[src/rtl/demux8_deser_pkg.sv]
`default_nettype none
// ============================================================================
// Module   : demux8_deser_pkg
// Brief    : Shared widths, FSM state type and slot-to-bit mapping.
// Revision : 1.0
// ============================================================================
package demux8_deser_pkg;

  localparam int SLOT_W = 3;
  localparam int WORD_W = 8;

  typedef enum logic [0:0] {
    IDLE    = 1'b0,
    COLLECT = 1'b1
  } state_t;

  function automatic logic [SLOT_W-1:0] slot_to_idx(input logic [SLOT_W-1:0] s,
                                                     input logic msb_first);
    return msb_first ? (SLOT_W'(WORD_W - 1) - s) : s;
  endfunction

endpackage
`default_nettype wire

[src/rtl/demux8_deser_if.sv]
`default_nettype none
// ============================================================================
// Module   : demux8_deser_if
// Brief    : Serial-in / word-out bundle for the 8-slot deserializer.
// Revision : 1.0
// ============================================================================
interface demux8_deser_if;
  import demux8_deser_pkg::*;

  logic              din;
  logic              din_valid;
  logic              frame_start;
  logic [WORD_W-1:0] dout;
  logic              dout_valid;
  logic              frame_err;
  logic [SLOT_W-1:0] slot;
  logic              busy;

  modport master (
    output din, din_valid, frame_start,
    input  dout, dout_valid, frame_err, slot, busy
  );

  modport slave (
    input  din, din_valid, frame_start,
    output dout, dout_valid, frame_err, slot, busy
  );

endinterface
`default_nettype wire

[src/rtl/demux8_deser_idle_timer.sv]
`default_nettype none
// ============================================================================
// Module   : demux8_deser_idle_timer
// Brief    : Idle-cycle counter with clear, run enable and terminal count.
// Revision : 1.0
// ============================================================================
module demux8_deser_idle_timer #(
  parameter int TIMEOUT = 16,
  parameter int TO_W    = 8
) (
  input  logic clk,
  input  logic rst_n,
  input  logic i_clr,
  input  logic i_en,
  output logic o_tc
);

  logic [TO_W-1:0] r_cnt;
  logic            w_tc;

  generate
    if (TIMEOUT > 0) begin : g_tc
      localparam logic [TO_W-1:0] c_TC = TO_W'(TIMEOUT - 1);
      // Terminal count fires on the cycle that would bring the count to TIMEOUT.
      assign w_tc = i_en & ~i_clr & (r_cnt == c_TC);
    end else begin : g_no_tc
      assign w_tc = 1'b0;
    end
  endgenerate

  always_ff @(posedge clk or negedge rst_n) begin
    if (!rst_n) begin
      r_cnt <= '0;
    end else if (i_clr || !i_en || w_tc || (TIMEOUT == 0)) begin
      r_cnt <= '0;
    end else begin
      r_cnt <= r_cnt + TO_W'(1);
    end
  end

  assign o_tc = w_tc;

endmodule
`default_nettype wire

[src/rtl/demux8_deser.sv]
`default_nettype none
// ============================================================================
// Module   : demux8_deser
// Brief    : 1-to-8 serial deserializer; steers valid bits into slots 0..7.
// Revision : 1.0
// ============================================================================
module demux8_deser
  import demux8_deser_pkg::*;
#(
  parameter int MSB_FIRST = 0,
  parameter int TIMEOUT   = 16,
  parameter int TO_W      = 8
) (
  input  logic          clk,
  input  logic          rst_n,
  demux8_deser_if.slave io_link
);

  logic [SLOT_W-1:0] r_slot;
  logic [WORD_W-1:0] r_asm;
  logic [WORD_W-1:0] r_dout;
  logic              r_dout_valid;
  logic              r_frame_err;
  state_t            r_state;

  logic              w_tc;
  logic              w_resync;
  logic              w_abort;
  logic [SLOT_W-1:0] w_slot_base;
  logic [SLOT_W-1:0] w_idx;
  logic [WORD_W-1:0] w_asm_base;
  logic [WORD_W-1:0] w_asm_wr;

  demux8_deser_idle_timer #(
    .TIMEOUT (TIMEOUT),
    .TO_W    (TO_W)
  ) u_idle_timer (
    .clk   (clk),
    .rst_n (rst_n),
    .i_clr (io_link.din_valid | io_link.frame_start),
    .i_en  (r_slot != '0),
    .o_tc  (w_tc)
  );

  // Resync and timeout share one abort path, so coincident causes give one pulse.
  assign w_resync = io_link.frame_start | w_tc;
  assign w_abort  = w_resync & (r_slot != '0);

  always_comb begin
    w_slot_base     = w_resync ? '0 : r_slot;
    w_asm_base      = w_abort ? '0 : r_asm;
    w_idx           = slot_to_idx(w_slot_base, MSB_FIRST != 0);
    w_asm_wr        = w_asm_base;
    w_asm_wr[w_idx] = io_link.din;
  end

  always_ff @(posedge clk or negedge rst_n) begin
    if (!rst_n) begin
      r_slot       <= '0;
      r_asm        <= '0;
      r_dout       <= '0;
      r_dout_valid <= 1'b0;
      r_frame_err  <= 1'b0;
      r_state      <= IDLE;
    end else begin
      r_dout_valid <= 1'b0;
      r_frame_err  <= w_abort;
      if (io_link.din_valid) begin
        r_asm   <= w_asm_wr;
        r_slot  <= w_slot_base + SLOT_W'(1);
        r_state <= (w_slot_base == '1) ? IDLE : COLLECT;
        if (w_slot_base == '1) begin
          r_dout       <= w_asm_wr;
          r_dout_valid <= 1'b1;
        end
      end else begin
        r_asm   <= w_asm_base;
        r_slot  <= w_slot_base;
        r_state <= (w_slot_base != '0) ? COLLECT : IDLE;
      end
    end
  end

  assign io_link.dout       = r_dout;
  assign io_link.dout_valid = r_dout_valid;
  assign io_link.frame_err  = r_frame_err;
  assign io_link.slot       = r_slot;
  assign io_link.busy       = (r_state == COLLECT);

endmodule
`default_nettype wire

[src/flat_wrapper.sv]
// flat-port wrapper written by rule: the top's interface ports become plain ports
module demux8_deser_flat import demux8_deser_pkg::*;
#(
  parameter int MSB_FIRST = 0,
  parameter int TIMEOUT   = 16,
  parameter int TO_W      = 8
)
  (clk, rst_n, io_link_din, io_link_din_valid, io_link_frame_start, io_link_dout, io_link_dout_valid, io_link_frame_err, io_link_slot, io_link_busy);
  demux8_deser_if io_link_i ();
  input  logic clk;
  input  logic rst_n;
  input wire logic [$bits(io_link_i.din)-1:0] io_link_din;
  input wire logic [$bits(io_link_i.din_valid)-1:0] io_link_din_valid;
  input wire logic [$bits(io_link_i.frame_start)-1:0] io_link_frame_start;
  output wire logic [$bits(io_link_i.dout)-1:0] io_link_dout;
  output wire logic [$bits(io_link_i.dout_valid)-1:0] io_link_dout_valid;
  output wire logic [$bits(io_link_i.frame_err)-1:0] io_link_frame_err;
  output wire logic [$bits(io_link_i.slot)-1:0] io_link_slot;
  output wire logic [$bits(io_link_i.busy)-1:0] io_link_busy;
  assign io_link_i.din = io_link_din;
  assign io_link_i.din_valid = io_link_din_valid;
  assign io_link_i.frame_start = io_link_frame_start;
  assign io_link_dout = io_link_i.dout;
  assign io_link_dout_valid = io_link_i.dout_valid;
  assign io_link_frame_err = io_link_i.frame_err;
  assign io_link_slot = io_link_i.slot;
  assign io_link_busy = io_link_i.busy;
  demux8_deser #(.MSB_FIRST(MSB_FIRST), .TIMEOUT(TIMEOUT), .TO_W(TO_W)) u_core (.clk(clk), .rst_n(rst_n), .io_link(io_link_i));
endmodule
[config.mk]
export PLATFORM = ihp-sg13g2
export DESIGN_NAME = demux8_deser_flat
export DESIGN_NICKNAME = d
export VERILOG_FILES = /design/src/rtl/demux8_deser_pkg.sv /design/src/rtl/demux8_deser_if.sv /design/src/rtl/demux8_deser_idle_timer.sv /design/src/rtl/demux8_deser.sv /design/src/flat_wrapper.sv
export SDC_FILE = /design/constraint.sdc
export NUM_CORES = 1
export LEC_CHECK = 0
export BUFFER_PORTS_ARGS = -buffer_cell sg13g2_buf_2
export CORE_AREA = 22 22 115 118
export DETAILED_ROUTE_END_ITERATION = 16
export DIE_AREA = 0 0 137 140
export MAX_ROUTING_LAYER = Metal4
export PLACE_DENSITY = 0.54
export SYNTH_ARGS = -nofsm -noshare
export SYNTH_HDL_FRONTEND = slang
export SYNTH_SLANG_ARGS = --single-unit
[constraint.sdc]
create_clock -name clk -period 2.9 [get_ports clk]
set_input_delay 0.58 -clock clk [delete_from_list [all_inputs] [get_ports clk]]
set_output_delay 0.58 -clock clk [all_outputs]
set_load 0.05 [all_outputs]
Word level (Yosys, flattened, before mapping) --
Cells that the tools add are included.
Word-level totals: register bits after elaboration 30, input bits 5
Cells by class: $add $sub $neg 2, magnitude comparators 2, eq/ne operators 2, muxes and demuxes 13, bitwise operators 6, reductions and logical operators 7
Operators with widths (count):
- 8-bit 2-to-1 mux | 3
- 8-bit by 1-bit adder with 8-bit output (second input constant) | 1
- 8-bit bitwise mux | 1
- 8-bit by 4-bit equality test with 1-bit output (second input constant) | 1
- 1-bit 2-to-1 mux | 6
- 3-bit 2-to-1 mux | 2
- 3-bit nonzero test | 2
- 3-bit by 4-bit less-than comparator with 1-bit output (second input constant) | 1
- 3-bit by 1-bit adder with 3-bit output (second input constant) | 1
- 1-bit bitwise AND | 3
- 1-bit demux with 3-bit select | 1
- 3-bit equality test (second input constant) | 1
- 3-bit by 1-bit greater-or-equal comparator with 1-bit output (second input constant) | 1
- 1-bit logical OR | 2
- 1-bit bitwise OR | 2
- 2-bit AND reduction | 1
- 1-bit logical AND | 1
- 1-bit logical NOT | 1
- 1-bit NOT | 1

Logic depth before layout (Yosys ltp) --
Gate-level depths: netlist of run 1.
word-level depth 12, gate-level depth with buffers 6, mapped depth without buffers 5

Modules after synthesis --
From an unflattened synthesis of run 1, not the netlist that was laid out.
Unflattened totals: cell total of the unflattened synthesis 128, area, all modules 2453.0 µm²
By module, submodules not included:
- demux8_deser | instances 1, cells an instance 91, area each 1774.4 µm², sequential area each 1028.8 µm²
- demux8_deser_idle_timer | instances 1, cells an instance 37, area each 678.6 µm², sequential area each 391.9 µm²

Worst setup path after synthesis of run 1 --
No wires, ideal clock.
path type input port to flip-flop, from in io_link_frame_start, to reg u_core.r_dout[0] (netlist: u_core.io_link.dout[0]), setup time 0.123 ns, arrival 1.096 ns, required time 2.777 ns, path slack 1.681 ns, stages 4, cells stage by stage nand3b_1 nor2_2 buf_8 mux2_1
Between the ends: longest elaborated chain between the ends 11, elaborated cells on any way between the ends 16
RTL lines:
- start: declaration | RTL line flat_wrapper.sv:14 | input wire logic [$bits(io_link_i.frame_start)-1:0] io_link_frame_start;
- 1-bit bitwise OR | RTL line demux8_deser.sv:40 | .i_clr (io_link.din_valid | io_link.frame_start),
- 1-bit NOT | RTL line demux8_deser_idle_timer.sv:25 | assign w_tc = i_en & ~i_clr & (r_cnt == c_TC);
- 1-bit bitwise AND (2 in a row) | RTL line demux8_deser_idle_timer.sv:25
- 1-bit bitwise OR * | RTL line demux8_deser.sv:46 | assign w_resync = io_link.frame_start | w_tc;
- 3-bit 2-to-1 mux | RTL line demux8_deser.sv:50 | w_slot_base = w_resync ? '0 : r_slot;
- 3-bit by 4-bit less-than comparator with 1-bit output (not written as such) / 3-bit by 1-bit greater-or-equal comparator with 1-bit output (equally long branches) | RTL line demux8_deser.sv:54 | w_asm_wr[w_idx] = io_link.din;
- 1-bit logical AND (not written as such) | RTL line demux8_deser.sv:54
- 1-bit 2-to-1 mux (not written as such) | RTL line demux8_deser.sv:54
- 1-bit demux with 3-bit select | RTL line demux8_deser.sv:54
- 8-bit bitwise mux | RTL line demux8_deser.sv:54
- end signal: assignment | RTL line demux8_deser.sv:73 | r_dout <= w_asm_wr;
- end: declaration | RTL line demux8_deser.sv:21 | logic [WORD_W-1:0] r_dout;
Every way passes the cells marked *; elsewhere a longest branch is shown, timed or not. A chain may end at the register's enable or synchronous reset.

Worst setup path after layout of run 1 --
from in io_link_din_valid, to reg u_core.r_dout[7] (netlist: u_core.io_link.dout[7])
Between the ends: longest elaborated chain between the ends 11, elaborated cells on any way between the ends 16
RTL lines:
- start: declaration | RTL line flat_wrapper.sv:13 | input wire logic [$bits(io_link_i.din_valid)-1:0] io_link_din_valid;
- 1-bit bitwise OR | RTL line demux8_deser.sv:40
- 1-bit NOT | RTL line demux8_deser_idle_timer.sv:25
- 1-bit bitwise AND (2 in a row) | RTL line demux8_deser_idle_timer.sv:25
- 1-bit bitwise OR | RTL line demux8_deser.sv:46
- 3-bit 2-to-1 mux | RTL line demux8_deser.sv:50
- 3-bit by 4-bit less-than comparator with 1-bit output (not written as such) / 3-bit by 1-bit greater-or-equal comparator with 1-bit output (equally long branches) | RTL line demux8_deser.sv:54
- 1-bit logical AND (not written as such) | RTL line demux8_deser.sv:54
- 1-bit 2-to-1 mux (not written as such) | RTL line demux8_deser.sv:54
- 1-bit demux with 3-bit select | RTL line demux8_deser.sv:54
- 8-bit bitwise mux | RTL line demux8_deser.sv:54
Several ways; a longest one is shown, not always the timed one.

==> metrics.txt, run 1 <==
outcome=completed; Least-Margin Pin Slew=0.231 ns; buffers added on ports=18; Syn Area/Cell=19.8 sq um; final hold vios=0; minimum clock period=1.31 ns; wl on Metal2=2210 microns; row count=25; Startpoint Class=primary input; share of layout cells above drive strength 1=0.205; Setup-failing EPs final=0; CP endpoint kind=flip-flop; number of synthesized register bits=29; Required @ worst endpoint=3.00 ns; worst skew pair latency=0.22 ns; first-pass GRT wire length=6470 microns; hold slack=0.306 ns; Die X=137 microns; Die Area=0.0192 sq mm; pins over their fanout limit=0; DR vias/cell=5.95; via count=958; initial antenna violation count=0; Synth area leaders=dfrbpq_1 57%, mux2_1 6.5%, nor2_1 4.0%; Final Skew=0.00599 ns; Crit Path Max Fanout=8; Initial Util=0.287; RePlAce Congestion=0.615; DP Wirelength=3040 microns; IR drop worst, VDD=1480 uV; Routed Antenna Nets=0; Design Area, Final=0.00278 sq mm; RSZ-0062 raised after global routing=false; Post-Place Cells=149; Slew HR=0.908; post-synth top area share=0.566; Top Layer Used=Metal4; DRT Wirelength=4020 microns; CTS HTree Levels=3; WL per Instance=25.0 microns; wire length on Metal3=1790 microns; max-cap violations=0; Clock Tree Root=buf_4; total core area=0.00875 sq mm; Synth Instances=127; postcts setup bufs=0; IO Count=19; GRT overflow=0; total design power=840 uW; Well Taps=0; drt initial violations=49; area leader, netlist=dfrbpq_1; Hold Crit Class=flip-flop to flip-flop; Final #Nets=165; mapped cell area=0.00251 sq mm; synth warn=1; critical path type=primary input to flip-flop; Metal4 routed wirelength=23 microns; Top FF cell, synth=dfrbpq_1; hold buffers post-CTS=0; clock buffer depth=2; remaining routing DRC violations=0; area delta synth->final=10.7%; CTS resizes=0; vias in the first global route=1006; Antenna Diode Count=0; Leak Pwr=0.382 uW; register area share after synthesis=0.566; Total Routing Usage GR=0.0451; Worst-path clk slew=0.04 ns; Initial DRT Pass Iterations=4; Inserted Clock Buffers=9; worst path arrival time=1.41 ns; Synth cell types=31; Syn Nets=132; die height=140 microns; Max Fclk=0.763 GHz; setup TNS=0 ns; largest net degree at the start of global routing=9; CTS tree=done; final instance count without filler cells=161; Clock Sinks=29; pwr dens=302 mW/mm^2; placed cell area=0.00263 sq mm; max-slew violation count=0; period utilization=0.452
[final cells by class]
cell class,instances,area [sq um]
fill,585,5970
clock inverter,3,16.3
inverter,6,38.1
timing repair buffer,26,221
sequential,29,1420
clock buffer,9,131
multi-input combinational,88,953
[power breakdown]
part / internal (uW) / switching, uW
sequential: 557 / 7.34
combinational: 20.9 / 39.1
clock: 116 / 99.0
total: 695 / 145
[through the flow]
step	util	setup slack (ns)
2_1_floorplan	-	1.68
3_5_place_dp	0.301	1.35
3_3_place_gp	0.301	1.38
6_report	0.318	1.59
4_1_cts	0.318	1.59
5_1_grt	0.318	1.49
[logic make-up after synthesis]
logic type,after synthesis,share of synthesized area
AOI/OAI and AO/OA,19,0.0759
and+or+nand+nor,51,0.184
xor gates and xnor gates,8,0.0462
DFF,29,0.566
muxes,10,0.0730
buffers and inverters,10,0.0549
[cell usage in the layout (no fill, tap or decap), types with 3 or more instances in the layout]
cell type	count
mux2_1	9
xnor2_1	3
nor2_1	14
and2_1	3
nor3_1	3
nand2b_1	5
o21ai_1	8
xor2_1	5
buf_4	9
a21oi_1	7
nand2_1	9
nand3_1	4
inv_1	8
dfrbpq_1	29
buf_2	18
buf_1	8
[flip-flops by register name (all words and copies together), names as in the netlist]
signal and flops:
u_core.u_idle_timer.r_cnt 8, u_core.io_link.dout 8, u_core.r_asm 7, u_core.io_link.busy 1
u_core.io_link.frame_err 1, u_core.io_link.slot 3, u_core.io_link.dout_valid 1
[worst max-delay path, stage by stage]
cell and delay [ns]:
buf_2 0.09, nand3b_1 0.18, nor2_2 0.16, buf_1 0.20
mux2_1 0.20
[cell usage after synthesis (4+ instances only)]
master	n
dfrbpq_1	29
nor2_1	14
mux2_1	9
nand2_1	9
o21ai_1	8
a21oi_1	7
inv_1	5
nand2b_1	5
xor2_1	5
nand3_1	4
[per-layer routing]
layer   track usage  up-vias
Metal1            -      520
Metal2       0.0840      430
Metal3       0.0496        8
Metal4            0        0
Metal5            -        -
[final timing paths]
check / slack [ns] / depth (start not counted) / start / end
setup / recovery: 1.59 / 5 / io_link_din_valid / u_core.io_link.dout[7]
hold / removal: 0.31 / 2 / u_core.r_asm[6] / u_core.r_asm[6]
setup reg to reg: 1.63 / 5 / u_core.io_link.slot[1] / u_core.io_link.dout[7]
hold reg to reg: 0.31 / 2 / u_core.r_asm[6] / u_core.r_asm[6]
max in group asynchronous: 1.79 / 3 / rst_n / u_core.io_link.dout[6]
min in group asynchronous: 0.58 / 1 / rst_n / u_core.r_asm[0]
No activity file was read; power rests on OpenSTA's default activity.
==> run 2, diff against run 1 <==
- clock period: 2.9 -> 1.3 ns (I/O delays scaled with it)
==> run 2 against run 1 <==
Clock power increased by 120%. Flip-flop and latch count did not move. Register-to-register slack got worse by 1.4 ns. Via count rose by 0.94%. Sequential power is 120% higher. Highest routed layer unchanged.
==> metrics.txt, run 2 (synthesis gave the netlist of run 1 again) <==
row count=25 (unchanged); period utilization=0.809; hold buffers post-CTS=0 (unchanged); max-cap violations=0 (unchanged); final critical-path setup slack=0.248 ns (was 1.59 ns); Crit Path Max Fanout=6 (was 8); total core area=0.00875 sq mm (unchanged); Total Routing Usage GR=0.0458 (was 0.0451); Initial DRT Pass Iterations=4 (unchanged); Clock Sinks=29 (unchanged); Leak Pwr=0.382 uW (about the same); Final #Nets=164 (was 165); pre-CTS WS=0.140 ns (was 1.35 ns); critical path type=flip-flop to primary output (was primary input to flip-flop); Inserted Clock Buffers=9 (unchanged); final instance count without filler cells=160 (was 161); Worst-path clk slew=0.04 ns (about the same); initial antenna violation count=0 (unchanged); via count=967 (was 958); Hold Crit Class=primary input to flip-flop (was flip-flop to flip-flop); postcts setup bufs=0 (unchanged); buffers added on ports=18 (unchanged); GRT overflow=0 (unchanged); max-slew violation count=0 (unchanged); CTS tree=done (unchanged); placed cell area=0.00263 sq mm (unchanged); die height=140 microns (unchanged); Setup-failing EPs final=0 (unchanged); vias in the first global route=1019 (was 1006); DR vias/cell=6.04 (was 5.95); clock buffer depth=2 (unchanged); Routed Antenna Nets=0 (unchanged); Final Skew=0.00467 ns (was 0.00599 ns); pins over their fanout limit=0 (unchanged); fill cell count=589 (was 585); Well Taps=0 (unchanged); Initial Util=0.287 (unchanged); worst path arrival time=0.79 ns (was 1.41 ns); CTS HTree Levels=3 (unchanged); WL per Instance=25.5 microns (was 25.0 microns); Slew HR=0.906 (was 0.908); RSZ-0062 raised after global routing=false (unchanged); setup TNS=0 ns (unchanged); worst skew pair latency=0.22 ns (about the same); outcome=completed (unchanged); area delta synth->final=10.7% (unchanged); CP endpoint kind=primary output (was flip-flop); Max Fclk=0.951 GHz; IR drop worst, VDD=3800 uV (was 1480 uV); Required @ worst endpoint=1.04 ns (was 3.00 ns); pwr dens=671 mW/mm^2 (was 302 mW/mm^2); IO Count=19 (unchanged); largest net degree at the start of global routing=9 (unchanged); Die Area=0.0192 sq mm (unchanged); DP Wirelength=3030 microns (was 3040 microns); Clock Tree Root=buf_4 (unchanged); Post-Place Cells=148 (was 149); first-pass GRT wire length=6580 microns (was 6470 microns); most frequent cells in the layout=29 x dfrbpq_1, 18 x buf_2, 14 x nor2_1, 10 x buf_4 (was 29 x dfrbpq_1, 18 x buf_2, 14 x nor2_1); RePlAce Congestion=0.617 (was 0.615); most common cell after layout, fill and taps aside=dfrbpq_1 (unchanged); Startpoint Class=flip-flop (was primary input); final hold vios=0 (unchanged); CTS resizes=0 (unchanged); drt initial violations=44 (was 49); Design Area, Final=0.00278 sq mm (unchanged); minimum clock period=1.05 ns; share of layout cells above drive strength 1=0.213 (was 0.205); hold slack=0.254 ns (was 0.306 ns); DRT Wirelength=4080 microns (was 4020 microns); Die X=137 microns (unchanged); Antenna Diode Count=0 (unchanged); Least-Margin Pin Slew=0.235 ns (was 0.231 ns); remaining routing DRC violations=0 (unchanged)
## run 2: cell type report
class | count | area (sq um) | share of cell area
clock inverter | 3 | 16.3 | 0.00587
timing repair buffer | 25 | 221 | 0.0796
inverter | 6 | 38.1 | 0.0137
sequential | 29 | 1420 | 0.511
clock buffer | 9 | 131 | 0.0470
multi-input combinational | 88 | 953 | 0.343
## run 2: critical path: stages, from the launching register on
cell	delay, ns
dfrbpq_1	0.23
buf_1	0.16
buf_2	0.18
## run 2: routing by layer
| metal | vias up | routed length, microns | global-route usage | part of all wire |
|---|---|---|---|---|
| Metal5 | - | 0 | - | 0 |
| Metal4 | 0 | 11 | 0 | 0.0027 |
| Metal3 | 8 | 1810 | 0.0514 | 0.44 |
| Metal2 | 438 | 2260 | 0.0840 | 0.55 |
| Metal1 | 521 | - | - | - |
## run 2: worst paths after layout
path                            slack [ns]                      endpoint  depth (start not counted)                         start
worst max-delay path                  0.25               io_link_slot[1]                          2        u_core.io_link.slot[1]
worst min-delay path                  0.25        u_core.io_link.slot[1]                          3             io_link_din_valid
worst max register to register        0.25  u_core.u_idle_timer.r_cnt[6]                          5  u_core.u_idle_timer.r_cnt[0]
worst min register to register        0.31  u_core.u_idle_timer.r_cnt[0]                          1  u_core.u_idle_timer.r_cnt[0]
max in group asynchronous             0.70               u_core.r_asm[6]                          2                         rst_n
min in group asynchronous             0.30        u_core.io_link.slot[0]                          1                         rst_n
## run 2: metrics by stage
| step | util | power (uW) |
|---|---|---|
| CTS | 0.318 | 1890 |
| global route | 0.318 | 1940 |
| floorplan | - | 1370 |
| finish | 0.318 | 1870 |
| global placement | 0.301 | 1410 |
| detailed placement | 0.301 | 1410 |
## run 2: report_power, final
part / total [uW] / internal [uW] / switching [uW]
logic: 134 / 46.2 / 87.5
registers: 1260 / 1240 / 16.3
clock network: 471 / 259 / 212
==> run 3, diff against run 2 <==
- clock period: 1.3 -> 1 ns (I/O delays scaled with it)
==> run 3 against run 2 <==
Final area rose by 4.8%. Register-to-register slack got worse by 0.20 ns. Critical path depth increased by 3. Combinational power up 39%. Core utilization rose by 1.5 points. Final cell count rose by 11%. Routed wire length rose by 4.4%.
==> metrics.txt, run 3 (synthesis gave the netlist of run 1 again) <==
IR drop worst, VDD=5150 uV (was 3800 uV); RePlAce Congestion=0.601 (was 0.617); vias in the first global route=1052 (was 1019); remaining routing DRC violations=0 (unchanged); Hold Crit Class=primary input to flip-flop (unchanged); pwr dens=854 mW/mm^2 (was 671 mW/mm^2); total core area=0.00875 sq mm (unchanged); worst skew pair latency=0.22 ns (about the same); clock buffer depth=2 (unchanged); IO Count=19 (unchanged); initial antenna violation count=0 (unchanged); DP Wirelength=3240 microns (was 3030 microns); Worst-path clk slew=0.04 ns (about the same); max-cap violations=0 (unchanged); WL per Instance=24.1 microns (was 25.5 microns); setup TNS=0 ns (unchanged); slowest cell delay on critical path=0.24 ns (was 0.23 ns); GRT overflow=0 (unchanged); Die X=137 microns (unchanged); Cell Chain, Critical Path=nor3_1, buf_1, a21o_1, inv_4, o21ai_1 (was buf_1, buf_2); Initial DRT Pass Iterations=4 (unchanged); via count=995 (was 967); Total Routing Usage GR=0.0464 (was 0.0458); area delta synth->final=16.0% (was 10.7%); most frequent cells in the layout=28 x dfrbpq_1, 22 x buf_2, 20 x buf_1, 13 x nor2_1 (was 29 x dfrbpq_1, 18 x buf_2, 14 x nor2_1, 10 x buf_4); critical path type=flip-flop to flip-flop (was flip-flop to primary output); Die Area=0.0192 sq mm (unchanged); hold slack=0.193 ns (was 0.254 ns); placed cell area=0.00273 sq mm (was 0.00263 sq mm); share of layout cells above drive strength 1=0.226 (was 0.213); max-slew violation count=0 (unchanged); WP buf/inv=2 (unchanged); final critical-path setup slack=0.0441 ns (was 0.248 ns); Setup-failing EPs final=0 (unchanged); pre-CTS WS=-0.0203 ns (was 0.140 ns); Crit Path Max Fanout=8 (was 6); period utilization=0.956; Slew HR=0.905 (was 0.906); fill cell count=588 (was 589); slowest CP cell=dfrbpq_1 (unchanged); Leak Pwr=0.373 uW (was 0.382 uW); Max Fclk=1.05 GHz; Clock Tree Root=buf_4 (unchanged); first-pass GRT wire length=6810 microns (was 6580 microns); pins over their fanout limit=0 (unchanged); buffers added on ports=18 (unchanged); Required @ worst endpoint=1.09 ns (was 1.04 ns); CTS HTree Levels=3 (unchanged); outcome=completed (unchanged); largest net degree at the start of global routing=9 (unchanged); drt initial violations=40 (was 44); CTS tree=done (unchanged); die height=140 microns (unchanged); Final #Nets=177 (was 164); Initial Util=0.287 (unchanged); Clock Sinks=29 (unchanged); Final Skew=0.00451 ns (was 0.00467 ns); Worst R2R Start=u_core.io_link.slot[0] (was u_core.u_idle_timer.r_cnt[0]); crit-path leading delay family=flip-flops (was buffers and inverters); worst path arrival time=1.04 ns (was 0.79 ns); Routed Antenna Nets=0 (unchanged); Inserted Clock Buffers=9 (unchanged); Design Area, Final=0.00291 sq mm (was 0.00278 sq mm); Antenna Diode Count=0 (unchanged); hold_sp=io_link_din_valid (unchanged); Startpoint Class=flip-flop (unchanged); DRT Wirelength=4260 microns (was 4080 microns); DR vias/cell=5.62 (was 6.04); most common cell after layout, fill and taps aside=dfrbpq_1 (unchanged); Well Taps=0 (unchanged); minimum clock period=0.956 ns; CP endpoint kind=flip-flop (was primary output); Crit. Startpoint=u_core.io_link.slot[0] (was u_core.io_link.slot[1]); Layout Utilization=0.333 (was 0.318); final hold vios=0 (unchanged); Least-Margin Pin Slew=0.239 ns (was 0.235 ns); hold buffers post-CTS=0 (unchanged); row count=25 (unchanged)
run 3: per-stage QoR:
step,cells,power [uW]
floorplan,127,1780
global placement,161,1840
detailed placement,161,1840
CTS,177,2510
global route,177,2590
finish,177,2490
run 3: worst paths after layout:
path | slack (ns) | depth (start not counted) | endpoint
worst min register to register | 0.31 | 2 | u_core.r_asm[5]
worst max register to register | 0.04 | 5 | u_core.r_asm[3]
min in group asynchronous | 0.20 | 1 | u_core.u_idle_timer.r_cnt[1]
max in group asynchronous | 0.49 | 2 | u_core.r_asm[3]
worst max-delay path | 0.04 | 5 | u_core.r_asm[3]
worst min-delay path | 0.19 | 3 | u_core.io_link.slot[1]
run 3: power breakdown:
part / internal [uW] / switching (uW)
sequential: 1620 / 21.0
clock: 382 / 281
combinational: 67.2 / 119
run 3: timing repair:
| item | in CTS | in global routing |
|---|---|---|
| resized for setup | 0 | 3 |
| setup buffers | 0 | 0 |
| pin swaps | 1 | 2 |
| setup endpoints to repair | 1 | 8 |
run 3: metal layers:
metal,vias up,wire [microns],track usage
Metal1,550,-,-
Metal2,429,2440,0.0877
Metal3,16,1780,0.0502
Metal4,0,37,0
Metal5,-,0,-
run 3: worst min-delay path: stages:
cell,delay [ns]
buf_2,0.09
a21oi_1,0.05
nor2b_1,0.03
run 3: area by class of cell:
type	count	area, sq um	area share
flip-flops and latches	29	1420	0.488
clock buffers	13	160	0.0548
clock inverters	3	16.3	0.00560
repair buffers	38	316	0.108
multi-input cells	88	962	0.330
inverters	6	38.1	0.0131
